$ cat config.mk
export PLATFORM = asap7
export DESIGN_NAME = rom_fetch_responder
export DESIGN_NICKNAME = d
export VERILOG_FILES = /design/src/rtl/rom_fetch_responder.sv
export SDC_FILE = /design/constraint.sdc
export NUM_CORES = 1
export LEC_CHECK = 0
export BUFFER_PORTS_ARGS = -buffer_cell BUFx2_ASAP7_75t_R
export CORE_UTILIZATION = 56
export CORNER = TC
export CTS_BUF_LIST = BUFx16f_ASAP7_75t_R
export DETAILED_ROUTE_END_ITERATION = 10
export PLACE_DENSITY = 0.84
export SLEW_MARGIN = 20
export SYNTH_ARGS = -nofsm -noshare
export SYNTH_HDL_FRONTEND = slang
export SYNTH_SLANG_ARGS = --single-unit
$ cat constraint.sdc
# times in ps, capacitances in fF
create_clock -name clk -period 340 [get_ports clk]
set_input_delay 17 -clock clk [delete_from_list [all_inputs] [get_ports clk]]
set_output_delay 17 -clock clk [all_outputs]
set_load 3 [all_outputs]
$ cat src/rtl/rom_fetch_responder.sv
// rom_fetch_responder: answers core instruction fetches by reading
// two 16-bit half-words from external memory and returning one word.
module rom_fetch_responder #(
  parameter logic [31:0] ADDR_BASE = 32'h8000_0000,
  parameter int          MEM_AW    = 22,
  parameter int          TIMEOUT   = 255,
  parameter logic [31:0] NOP_WORD  = 32'h0000_0013
) (
  input  logic              clk,
  input  logic              reset,
  input  logic [31:0]       rom_addr,
  input  logic              rom_re,
  output logic [31:0]       rom_out,
  output logic              rom_oe,
  output logic [MEM_AW-1:0] mem_addr,
  output logic              mem_rd,
  input  logic              mem_ack,
  input  logic [15:0]       mem_rdata,
  output logic              busy,
  output logic              fault
);

  typedef enum logic [2:0] {
    IDLE,
    RD_LO,
    RD_HI,
    RESP,
    GAP
  } state_t;

  localparam logic [15:0] TMAX = 16'(TIMEOUT);

  state_t            state_q, state_d;
  logic [31:0]       rom_out_q, rom_out_d;
  logic [MEM_AW-1:0] mem_addr_q, mem_addr_d;
  logic              mem_rd_q, mem_rd_d;
  logic              flag_q, flag_d;
  logic [15:0]       lo_q, lo_d;
  logic [15:0]       timer_q, timer_d;

  logic [31:0] off;
  logic        ack;
  logic        bad_req;
  logic        unused_off;

  assign off        = rom_addr - ADDR_BASE;
  assign ack        = mem_ack && mem_rd_q;
  assign bad_req    = (rom_addr[1:0] != 2'b00) || (|off[31:MEM_AW+1]);
  assign unused_off = ^off[1:0];

  // Next-state and datapath updates for the fetch sequence.
  always_comb begin
    state_d    = state_q;
    rom_out_d  = rom_out_q;
    mem_addr_d = mem_addr_q;
    mem_rd_d   = mem_rd_q;
    flag_d     = flag_q;
    lo_d       = lo_q;
    timer_d    = timer_q;
    unique case (state_q)
      IDLE: begin
        if (rom_re) begin
          timer_d = 16'd0;
          if (bad_req) begin
            rom_out_d = NOP_WORD;
            flag_d    = 1'b1;
            state_d   = RESP;
          end else begin
            flag_d     = 1'b0;
            mem_rd_d   = 1'b1;
            mem_addr_d = {off[MEM_AW:2], 1'b0};
            state_d    = RD_LO;
          end
        end
      end
      RD_LO: begin
        if (ack) begin
          lo_d          = mem_rdata;
          timer_d       = 16'd0;
          mem_addr_d[0] = 1'b1;
          state_d       = RD_HI;
        end else if (timer_q == TMAX) begin
          mem_rd_d  = 1'b0;
          rom_out_d = NOP_WORD;
          flag_d    = 1'b1;
          state_d   = RESP;
        end else begin
          timer_d = timer_q + 16'd1;
        end
      end
      RD_HI: begin
        if (ack) begin
          mem_rd_d  = 1'b0;
          rom_out_d = {mem_rdata, lo_q};
          state_d   = RESP;
        end else if (timer_q == TMAX) begin
          mem_rd_d  = 1'b0;
          rom_out_d = NOP_WORD;
          flag_d    = 1'b1;
          state_d   = RESP;
        end else begin
          timer_d = timer_q + 16'd1;
        end
      end
      RESP:    state_d = GAP;
      GAP:     state_d = IDLE;
      default: state_d = IDLE;
    endcase
  end

  // State and registered memory-side outputs, cleared asynchronously.
  always_ff @(posedge clk or posedge reset) begin
    if (reset) begin
      state_q    <= IDLE;
      rom_out_q  <= 32'd0;
      mem_addr_q <= '0;
      mem_rd_q   <= 1'b0;
      flag_q     <= 1'b0;
      lo_q       <= 16'd0;
      timer_q    <= 16'd0;
    end else begin
      state_q    <= state_d;
      rom_out_q  <= rom_out_d;
      mem_addr_q <= mem_addr_d;
      mem_rd_q   <= mem_rd_d;
      flag_q     <= flag_d;
      lo_q       <= lo_d;
      timer_q    <= timer_d;
    end
  end

  assign rom_out  = rom_out_q;
  assign rom_oe   = (state_q == RESP);
  assign fault    = (state_q == RESP) && flag_q;
  assign busy     = (state_q != IDLE);
  assign mem_addr = mem_addr_q;
  assign mem_rd   = mem_rd_q;

endmodule

==> impl_metrics.env, run 1 <==
export IMPL_h_tree_depth=3
export IMPL_numCtsBuffers=9
export IMPL_synth_adder_area_share_pct=0
export IMPL_die_x_microns=12.8
export IMPL_ant_nets=0
export IMPL_synth_compound_area_share_pct=21.6
export IMPL_crit_cells=4
export IMPL_worst_path_buf_inv=0
export IMPL_fillers=530
export IMPL_avgSynthCellArea_sq_um=0.149
export IMPL_path_cells="OR5x1 -> OA211x2 -> OAI21x1 -> AO222x2"
export IMPL_synthDistinctLibCells=35
export IMPL_crit_required_ps=368
export IMPL_ys_flop_type="DFFASRHQNx1"
export IMPL_worstPathMaxFanout=15
export IMPL_cp_slowest_cell="DFFASRHQNx1"
export IMPL_die_area_sq_um=165
export IMPL_drc=0
export IMPL_crit_family="compound AO/OA/AOI/OAI gates"
export IMPL_drv_cap=0
export IMPL_start_kind="register"
export IMPL_crit_end="rom_out[6]$_DFFE_PP0P_"
export IMPL_synth_simple_area_share_pct=16.4
export IMPL_async_flop_share_pct=100
export IMPL_track_usage_pct=10.4
export IMPL_grt_max_degree=39
export IMPL_period_needed_ps=319
export IMPL_slowest_delay_ps=78
export IMPL_m2_length_microns=460
export IMPL_overflow=0
export IMPL_vias=5021
export IMPL_combinationalPowerShare_pct=41.0
export IMPL_dp_hpwl_microns=994
export IMPL_avgViaCountPerCell=6.65
export IMPL_crit_start="state_q[0]$_DFFE_PP0P_"
export IMPL_syn2layout_area_growth_pct=29.8
export IMPL_grt_pass1_wl_microns=2250
export IMPL_cts_sinks=91
export IMPL_core_area_sq_um=114
export IMPL_worstSkewPairLatency_ps=48
export IMPL_placed_area_sq_um=80.7
export IMPL_drtIter0Drc=89
export IMPL_wirelength_microns=1390
export IMPL_sw_frac_of_total_pct=38.4
export IMPL_port_buffers=109
export IMPL_reg2reg_slack_ps=21
export IMPL_cts_root_buffer="BUFx16f"
export IMPL_ys_warnings_count=1
export IMPL_synthCells=442
export IMPL_dp_cells=721
export IMPL_tightest_slew_ps=117
export IMPL_synth_xor_area_share_pct=0.487
export IMPL_relSlewSlack_pct=63.3
export IMPL_critPathCaptureType="register"
export IMPL_p_leak_nw=66.4
export IMPL_die_h_microns=12.8
export IMPL_r2r_worst_path_cells=4
export IMPL_slew_violations=0
export IMPL_regArea_sq_um=34.5
export IMPL_dr_pass1_iters=4
export IMPL_grt_pass1_vias=4761
export IMPL_setup_viol_count_final=0
export IMPL_timing_rr_start="state_q[0]$_DFFE_PP0P_"
export IMPL_multi_input_area_sq_um=25.4
export IMPL_arrival_ps=347
export IMPL_clockPowerShare_pct=27.8
export IMPL_worst_setup_path_type="reg2reg"
export IMPL_rsz0062_at_grt="false"
export IMPL_cts_clk_slew_worst_paths_ps=12
export IMPL_powerDensity_mw_per_mm2=13300
export IMPL_wl_m3_microns=688
export IMPL_setup_ws_ps=20.6
export IMPL_cts_path_max_buffers=2
export IMPL_wl_per_cell_microns=1.84
export IMPL_place_ws_ps=-2.66
export IMPL_run_status="finished clean"
export IMPL_peakVddDrop_mv=6.69
export IMPL_fmax_ghz=3.13
export IMPL_gp_congestion=0.622
export IMPL_reg2reg_to="rom_out[6]$_DFFE_PP0P_"
export IMPL_hold_class="in2async"
export IMPL_start_util_pct=57.9
export IMPL_ys_seq_area_share_pct=52.4
export IMPL_final_hold_viol_count=0
export IMPL_drive_gt1_share_pct=39.0
export IMPL_cts_tree="done"
export IMPL_syn_area_sq_um=65.8
export IMPL_switchingPower_mw=0.436
export IMPL_final_area_sq_um=85.4
export IMPL_rows=39
export IMPL_synth_comb_area_leader="compound AO/OA/AOI/OAI gates"
export IMPL_routed_wl_m4_microns=170
export IMPL_synth_seq_cells=91
export IMPL_postCtsSetupBuffers=0
export IMPL_ios=110
export IMPL_num_antenna_cells=0
export IMPL_finalNonFillerCells=755
export IMPL_fin_nets=724
export IMPL_finClkSkew_ps=3.96
export IMPL_internal_power_mw=0.699
export IMPL_period_share_pct=93.9
export IMPL_seq_power_share_pct=31.2
[cells by family (layout without fill, tap and decap cells)]
kind of cell    after synthesis  in the layout
simple gates                118            118
compound gates              116            117
buf+inv                     114            258
flops                        91             91
xor+xnor                      2              2
other cells                   1             91
[power groups by stage]
stage / Combinational [mW] / Clock [mW] / Sequential (mW)
floorplan: 0.383 / 0 / 0.347
global placement: 0.443 / 0 / 0.356
CTS: 0.464 / 0.317 / 0.354
global route: 0.488 / 0.327 / 0.358
finish: 0.466 / 0.316 / 0.354
detailed placement: 0.452 / 0 / 0.358
[per-layer routing]
metal / GRT usage, % / up-vias
M1: - / 1859
M2: 22.8 / 2702
M3: 20.9 / 377
M4: 3.48 / 81
M5: 4.29 / 2
M6: 0 / 0
M7: 0 / -
[metrics by stage]
step                      TNS (ps)  util, %  hold slack [ps]  total power [mW]
after floorplan                  0        -             25.4             0.730
after global placement           0     70.4             43.8             0.799
after detailed placement     -12.8     71.0             38.2             0.810
after CTS                        0     75.1             1.60              1.13
after global routing             0     75.1             3.60              1.17
final                            0     75.1             2.29              1.14
[cell type report]
cell class / instances / area share [%]
clock buffer: 9 / 3.38
clock inverter: 7 / 0.529
inverter: 92 / 4.83
multi-input combinational: 237 / 29.8
sequential: 91 / 40.4
tap: 78 / 2.66
tie: 91 / 4.66
timing repair buffer: 150 / 13.8
[how the worst min path moves through the flow]
| stage | endpoint | slack, ps | start | depth (start not counted) |
|---|---|---|---|---|
| finish | lo_q[9]$_DFFE_PP0P_ | 2 | reset | 3 |
| global route | state_q[1]$_DFFE_PP0P_ | 4 | rom_re | 2 |
| CTS | state_q[1]$_DFFE_PP0P_ | 2 | rom_re | 2 |
| detailed placement | lo_q[9]$_DFFE_PP0P_ | 38 | reset | 2 |
| global placement | rom_out[24]$_DFFE_PP0P_ | 44 | mem_rdata[8] | 2 |
| floorplan | rom_out[16]$_DFFE_PP0P_ | 25 | mem_rdata[0] | 1 |
[cells in the final DEF, fill, tap and decap left out, types with 14 or more instances in the layout]
master       count
DFFASRHQNx1     91
AO22x2          20
NOR2x1          14
NAND2x1         26
BUFx2          126
INVx1           89
OR3x1           28
TIEHIx1         91
BUFx3           22
OA21x2          42
AO21x1          21
AND3x1          16
[cell usage after synthesis, types with 4 or more instances]
library cell,n,area share [%]
AND2x2,9,1.2
AND3x1,16,2.1
AND4x1,5,0.78
AND5x1,4,0.71
AO21x1,21,2.8
AO222x2,6,1.6
AO22x2,20,4.4
BUFx2,16,1.8
DFFASRHQNx1,91,52
INVx1,88,5.8
NAND2x1,26,3.5
NOR2x1,14,1.9
OA211x2,7,1.2
OA21x2,42,6.5
OAI21x1,5,0.89
OR2x2,4,0.53
OR3x1,28,3.7
OR4x1,7,1.1
OR5x1,4,0.71
[state kept, by name, indices dropped and copies added (netlist names)]
signal    count
rom_out      32
mem_addr     22
lo_q         16
timer_q      16
state_q       3
flag_q        1
mem_rd        1
[repair_timing]
item / CTS / global route
setup endpoints to repair: 5 / 0
resized for setup: 0 / 0
hold buffers: 17 / 0
endpoints found under the hold margin: 53 / 0
[worst min-delay path: cells and delay by family]
family                 cells  cell delay, ps
buffers and inverters      3              65
(Power assumes the default switching activity.)
==> run 2, diff against run 1 <==
--- a/config.mk
+++ b/config.mk
@@ -10,7 +10,7 @@
 export CORNER = TC
 export CTS_BUF_LIST = BUFx16f_ASAP7_75t_R
 export DETAILED_ROUTE_END_ITERATION = 10
-export PLACE_DENSITY = 0.84
+export PLACE_DENSITY = 0.82
 export SLEW_MARGIN = 20
 export SYNTH_ARGS = -nofsm -noshare
 export SYNTH_HDL_FRONTEND = slang
==> impl_metrics.env, run 2 (same netlist as run 1, synthesis figures left out) <==
export IMPL_crit_family="compound AO/OA/AOI/OAI gates"
export IMPL_worst_setup_path_type="reg2reg"
export IMPL_track_usage_pct=10.5
export IMPL_start_kind="register"
export IMPL_peakVddDrop_mv=6.98
export IMPL_powerDensity_mw_per_mm2=13400
export IMPL_sw_frac_of_total_pct=38.3
export IMPL_relSlewSlack_pct=71.8
export IMPL_run_status="finished clean"
export IMPL_finClkSkew_ps=3.94
export IMPL_period_needed_ps=309
export IMPL_fmax_ghz=3.23
export IMPL_reg2reg_slack_ps=31
export IMPL_largest_reg_flops=32
export IMPL_finalNonFillerCells=749
export IMPL_seq_power_share_pct=31.0
export IMPL_dr_pass1_iters=6
export IMPL_drc=0
export IMPL_dp_hpwl_microns=1020
export IMPL_reg2reg_to="rom_out[2]$_DFFE_PP0P_"
export IMPL_overflow=0
export IMPL_worstSkewPairLatency_ps=48
export IMPL_r2r_worst_path_cells=6
export IMPL_wirelength_microns=1370
export IMPL_worst_path_buf_inv=2
export IMPL_numCtsBuffers=9
export IMPL_slew_violations=0
export IMPL_cts_clk_slew_worst_paths_ps=13
export IMPL_regArea_sq_um=34.5
export IMPL_grt_pass1_vias=4892
export IMPL_internal_power_mw=0.704
export IMPL_switchingPower_mw=0.436
export IMPL_combinationalPowerShare_pct=40.8
export IMPL_fillers=569
export IMPL_dp_cells=716
export IMPL_core_area_sq_um=114
export IMPL_p_leak_nw=65.9
export IMPL_h_tree_depth=3
export IMPL_avgViaCountPerCell=6.72
export IMPL_clockPowerShare_pct=28.3
export IMPL_die_x_microns=12.8
export IMPL_slowest_delay_ps=63
export IMPL_setup_tns_final_ps=0
export IMPL_grt_max_degree=41
export IMPL_cts_root_buffer="BUFx16f"
export IMPL_multi_input_area_sq_um=25.3
export IMPL_path_cells="BUFx3 -> AO211x2 -> AO21x1 -> OAI21x1 -> BUFx3 -> AO221x1"
export IMPL_drtIter0Drc=143
export IMPL_grt_pass1_wl_microns=2270
export IMPL_period_share_pct=90.9
export IMPL_cp_slowest_cell="DFFASRHQNx1"
export IMPL_rsz0062_at_grt="false"
export IMPL_port_buffers=109
export IMPL_cts_tree="done"
export IMPL_cts_path_max_buffers=2
export IMPL_rows=39
export IMPL_critPathCaptureType="register"
export IMPL_ios=110
export IMPL_layout_commonest_cell="BUFx2"
export IMPL_vias=5035
export IMPL_final_hold_viol_count=0
export IMPL_tightest_slew_ps=90.1
export IMPL_ant_nets=0
export IMPL_drive_gt1_share_pct=38.7
export IMPL_die_area_sq_um=165
export IMPL_syn2layout_area_growth_pct=29.3
export IMPL_gp_congestion=0.601
export IMPL_cts_repair_resized=0
export IMPL_num_antenna_cells=0
export IMPL_worstPathMaxFanout=10
export IMPL_arrival_ps=337
export IMPL_setup_viol_count_final=0
export IMPL_crit_required_ps=368
export IMPL_cts_sinks=91
export IMPL_wl_per_cell_microns=1.83
export IMPL_timing_rr_start="state_q[1]$_DFFE_PP0P_"
export IMPL_layout_cells_most_common_list="BUFx2 (126), DFFASRHQNx1 (91), TIEHIx1 (91)"
export IMPL_fin_nets=718
export IMPL_die_h_microns=12.8
export IMPL_critPathMostFrequentCell="BUFx3"
export IMPL_drv_cap=0
export IMPL_hold_class="in2async"
export IMPL_start_util_pct=57.9
## run 2: changes by cell type in the layout (fill, tap and decap cells not counted), sizes merged
cell   delta
BUF       -5
OAI21     -1
## run 2: cell type report
| type | count | area share [%] |
|---|---|---|
| clock buffers | 9 | 3.39 |
| inverters | 92 | 4.85 |
| repair buffers | 145 | 13.5 |
| tie cells | 91 | 4.68 |
| multi-input cells | 236 | 29.7 |
| flip-flops and latches | 91 | 40.5 |
| well taps | 78 | 2.67 |
| clock inverters | 7 | 0.634 |
## run 2: worst max-delay path by stage
| stage | startpoint | end | slack, ps | depth (start not counted) |
|---|---|---|---|---|
| detailed placement | state_q[1]$_DFFE_PP0P_ | rom_out[3]$_DFFE_PP0P_ | 33 | 6 |
| global placement | state_q[1]$_DFFE_PP0P_ | rom_out[2]$_DFFE_PP0P_ | 38 | 6 |
| floorplan | timer_q[0]$_DFFE_PP0P_ | rom_out[11]$_DFFE_PP0P_ | 50 | 8 |
| global route | timer_q[1]$_DFFE_PP0P_ | timer_q[9]$_DFFE_PP0P_ | 23 | 6 |
| CTS | state_q[1]$_DFFE_PP0P_ | rom_out[3]$_DFFE_PP0P_ | 34 | 6 |
| finish | state_q[1]$_DFFE_PP0P_ | rom_out[2]$_DFFE_PP0P_ | 31 | 6 |
## run 2: power by group through the flow
stage	sequential, mW	clock, mW	combinational, mW
6_report	0.353	0.322	0.465
5_1_grt	0.357	0.333	0.488
4_1_cts	0.353	0.323	0.465
3_5_place_dp	0.357	0	0.459
3_3_place_gp	0.356	0	0.448
2_1_floorplan	0.347	0	0.383
## run 2: routing by layer
metal | GRT usage, % | vias to the layer above | wire length (microns)
M1 | - | 1845 | -
M2 | 22.5 | 2733 | 455
M3 | 21.2 | 378 | 674
M4 | 3.41 | 79 | 162
M5 | 4.67 | 0 | 76
M6 | 0 | 0 | 0
M7 | 0 | - | 0
## run 2: worst min-delay path: cells and delay by family
family                 cells  cell delay [ps]
buffers and inverters      3               66
## run 2: what timing repair did
action,CTS,global route
endpoints found under the hold margin,56,0
hold buffers,17,0
setup buffers,0,0
## run 2: stage by stage
step,instance area (sq um),hold WS [ps],worst slack (ps),util [%],power (mW)
floorplan,69.8,25.4,50.1,-,0.730
global placement,79.8,43.8,38.3,70.2,0.804
detailed placement,80.4,39.8,33.5,70.7,0.816
CTS,85.1,3.14,33.8,74.8,1.14
global route,85.1,2.78,23.2,74.8,1.18
finish,85.1,2.23,30.9,74.8,1.14
==> run 3, diff against run 2 <==
--- a/config.mk
+++ b/config.mk
@@ -6,11 +6,12 @@
 export NUM_CORES = 1
 export LEC_CHECK = 0
 export BUFFER_PORTS_ARGS = -buffer_cell BUFx2_ASAP7_75t_R
-export CORE_UTILIZATION = 56
+export CORE_ASPECT_RATIO = 0.8
+export CORE_UTILIZATION = 50
 export CORNER = TC
 export CTS_BUF_LIST = BUFx16f_ASAP7_75t_R
 export DETAILED_ROUTE_END_ITERATION = 10
-export PLACE_DENSITY = 0.82
+export PLACE_DENSITY = 0.76
 export SLEW_MARGIN = 20
 export SYNTH_ARGS = -nofsm -noshare
 export SYNTH_HDL_FRONTEND = slang
==> constraint.sdc (replaced) <==
# times in ps, capacitances in fF
create_clock -name clk -period 260 [get_ports clk]
set_input_delay 13 -clock clk [delete_from_list [all_inputs] [get_ports clk]]
set_output_delay 13 -clock clk [all_outputs]
set_load 3 [all_outputs]
==> impl_metrics.env, run 3 (same netlist as run 1, synthesis figures left out) <==
export IMPL_run_status="finished with violations"
export IMPL_violations="setup timing"
export IMPL_reg2reg_slack_ps=-28
export IMPL_port_buffers=109
export IMPL_final_area_sq_um=92.9
export IMPL_drc=0
export IMPL_rsz0062_at_grt="true"
export IMPL_crit_required_ps=289
export IMPL_wirelength_microns=1570
export IMPL_switchingPower_mw=0.629
export IMPL_dp_hpwl_microns=1060
export IMPL_critPathCaptureType="register"
export IMPL_numCtsBuffers=9
export IMPL_die_h_microns=12.3
export IMPL_powerDensity_mw_per_mm2=18200
export IMPL_cts_sinks=91
export IMPL_die_area_sq_um=182
export IMPL_fin_nets=779
export IMPL_finClkSkew_ps=7.85
export IMPL_setup_viol_count_final=86
export IMPL_dp_cells=748
export IMPL_cts_tree="done"
export IMPL_regArea_sq_um=34.5
export IMPL_drive_gt1_share_pct=46.6
export IMPL_internal_power_mw=1.06
export IMPL_setup_tns_final_ps=-1187
export IMPL_cts_root_buffer="BUFx16f"
export IMPL_grt_max_degree=88
export IMPL_peakVddDrop_mv=8.37
export IMPL_hold_class="in2reg"
export IMPL_sw_frac_of_total_pct=37.3
export IMPL_period_needed_ps=288
export IMPL_layout_cells_most_common_list="BUFx2 (128), DFFASRHQNx1 (91), TIEHIx1 (91)"
export IMPL_dr_pass1_iters=4
export IMPL_num_antenna_cells=0
export IMPL_start_kind="register"
export IMPL_core_area_sq_um=128
export IMPL_vias=5363
export IMPL_avgViaCountPerCell=6.65
export IMPL_largest_reg_flops=32
export IMPL_worstPathMaxFanout=8
export IMPL_start_util_pct=51.5
export IMPL_gp_congestion=0.554
export IMPL_fillers=615
export IMPL_drtIter0Drc=139
export IMPL_cts_path_max_buffers=2
export IMPL_setup_ws_ps=-28.0
export IMPL_ant_nets=0
export IMPL_ios=110
export IMPL_layout_commonest_cell="BUFx2"
export IMPL_grt_pass1_wl_microns=2390
export IMPL_final_hold_viol_count=0
export IMPL_slew_violations=0
export IMPL_finalNonFillerCells=806
export IMPL_overflow=0
export IMPL_wl_per_cell_microns=1.94
export IMPL_fmax_ghz=3.47
export IMPL_p_leak_nw=81.1
export IMPL_die_x_microns=14.8
export IMPL_relSlewSlack_pct=61.9
export IMPL_seq_power_share_pct=27.6
export IMPL_grt_pass1_vias=5119
export IMPL_multi_input_area_sq_um=26.8
export IMPL_clockPowerShare_pct=25.0
export IMPL_rows=37
export IMPL_period_share_pct=111
export IMPL_tightest_slew_ps=122
export IMPL_place_ws_ps=-22.2
export IMPL_h_tree_depth=3
export IMPL_placed_area_sq_um=83.5
export IMPL_combinationalPowerShare_pct=47.4
export IMPL_arrival_ps=317
export IMPL_worst_setup_path_type="reg2reg"
export IMPL_worstSkewPairLatency_ps=52
export IMPL_finish_utilization_pct=72.7
export IMPL_drv_cap=0
export IMPL_syn2layout_area_growth_pct=41.2
export IMPL_cts_clk_slew_worst_paths_ps=13
export IMPL_track_usage_pct=10.2
run 3: power groups by stage:
| stage | sequential (mW) | combinational [mW] | clock, mW |
|---|---|---|---|
| after floorplan | 0.454 | 0.506 | 0 |
| after global placement | 0.462 | 0.668 | 0 |
| after detailed placement | 0.463 | 0.679 | 0 |
| after CTS | 0.456 | 0.734 | 0.425 |
| after global routing | 0.470 | 0.829 | 0.438 |
| final | 0.465 | 0.800 | 0.422 |
run 3: stage by stage:
step                      hold WS (ps)  total power [mW]
final                             3.46              1.69
after global placement            16.8              1.13
after global routing              2.60              1.74
after floorplan                   21.4             0.960
after CTS                        0.942              1.61
after detailed placement          16.9              1.14
run 3: path summary, 6_finish.rpt:
check | startpoint | end | cells past startpoint
max in group asynchronous | reset | rom_out[16]$_DFFE_PP0P_ | 5
min | rom_addr[20] | mem_addr[19]$_DFFE_PP0P_ | 3
max reg2reg | state_q[1]$_DFFE_PP0P_ | rom_out[19]$_DFFE_PP0P_ | 7
min in group asynchronous | reset | rom_out[25]$_DFFE_PP0P_ | 5
min reg2reg | mem_addr[0]$_DFFE_PP0P_ | mem_addr[0]$_DFFE_PP0P_ | 1
max | state_q[1]$_DFFE_PP0P_ | rom_out[19]$_DFFE_PP0P_ | 7
run 3: area by class of cell:
cell class	instances	area share, %
flip-flops and latches	91	37.1
multi-input cells	237	28.8
repair buffers	205	19.2
inverters	92	4.54
tie cells	91	4.28
clock buffers	9	3.11
well taps	74	2.32
clock inverters	7	0.565
run 3: layer usage:
layer / wire [microns] / GRT usage [%]
M7: 0 / 0
M2: 536 / 22.0
M4: 226 / 5.21
M3: 760 / 20.4
M6: 0 / 0
M5: 43 / 2.20
run 3: what timing repair did:
| action | CTS | global route |
|---|---|---|
| endpoints found under the hold margin | 36 | 2 |
| hold buffers | 19 | 1 |
| resized for setup | 27 | 29 |
| endpoints found under the setup margin | 70 | 88 |
| setup buffers | 9 | 6 |
| gates cloned | 3 | 6 |
| pin swaps | 11 | 13 |
run 3: critical path, stage by stage, from the launching register on:
cell,delay (ps)
DFFASRHQNx1,62
BUFx3,25
INVx4,7
OR5x1,45
OA211x2,45
OAI21x1,21
BUFx3,35
AO22x2,23
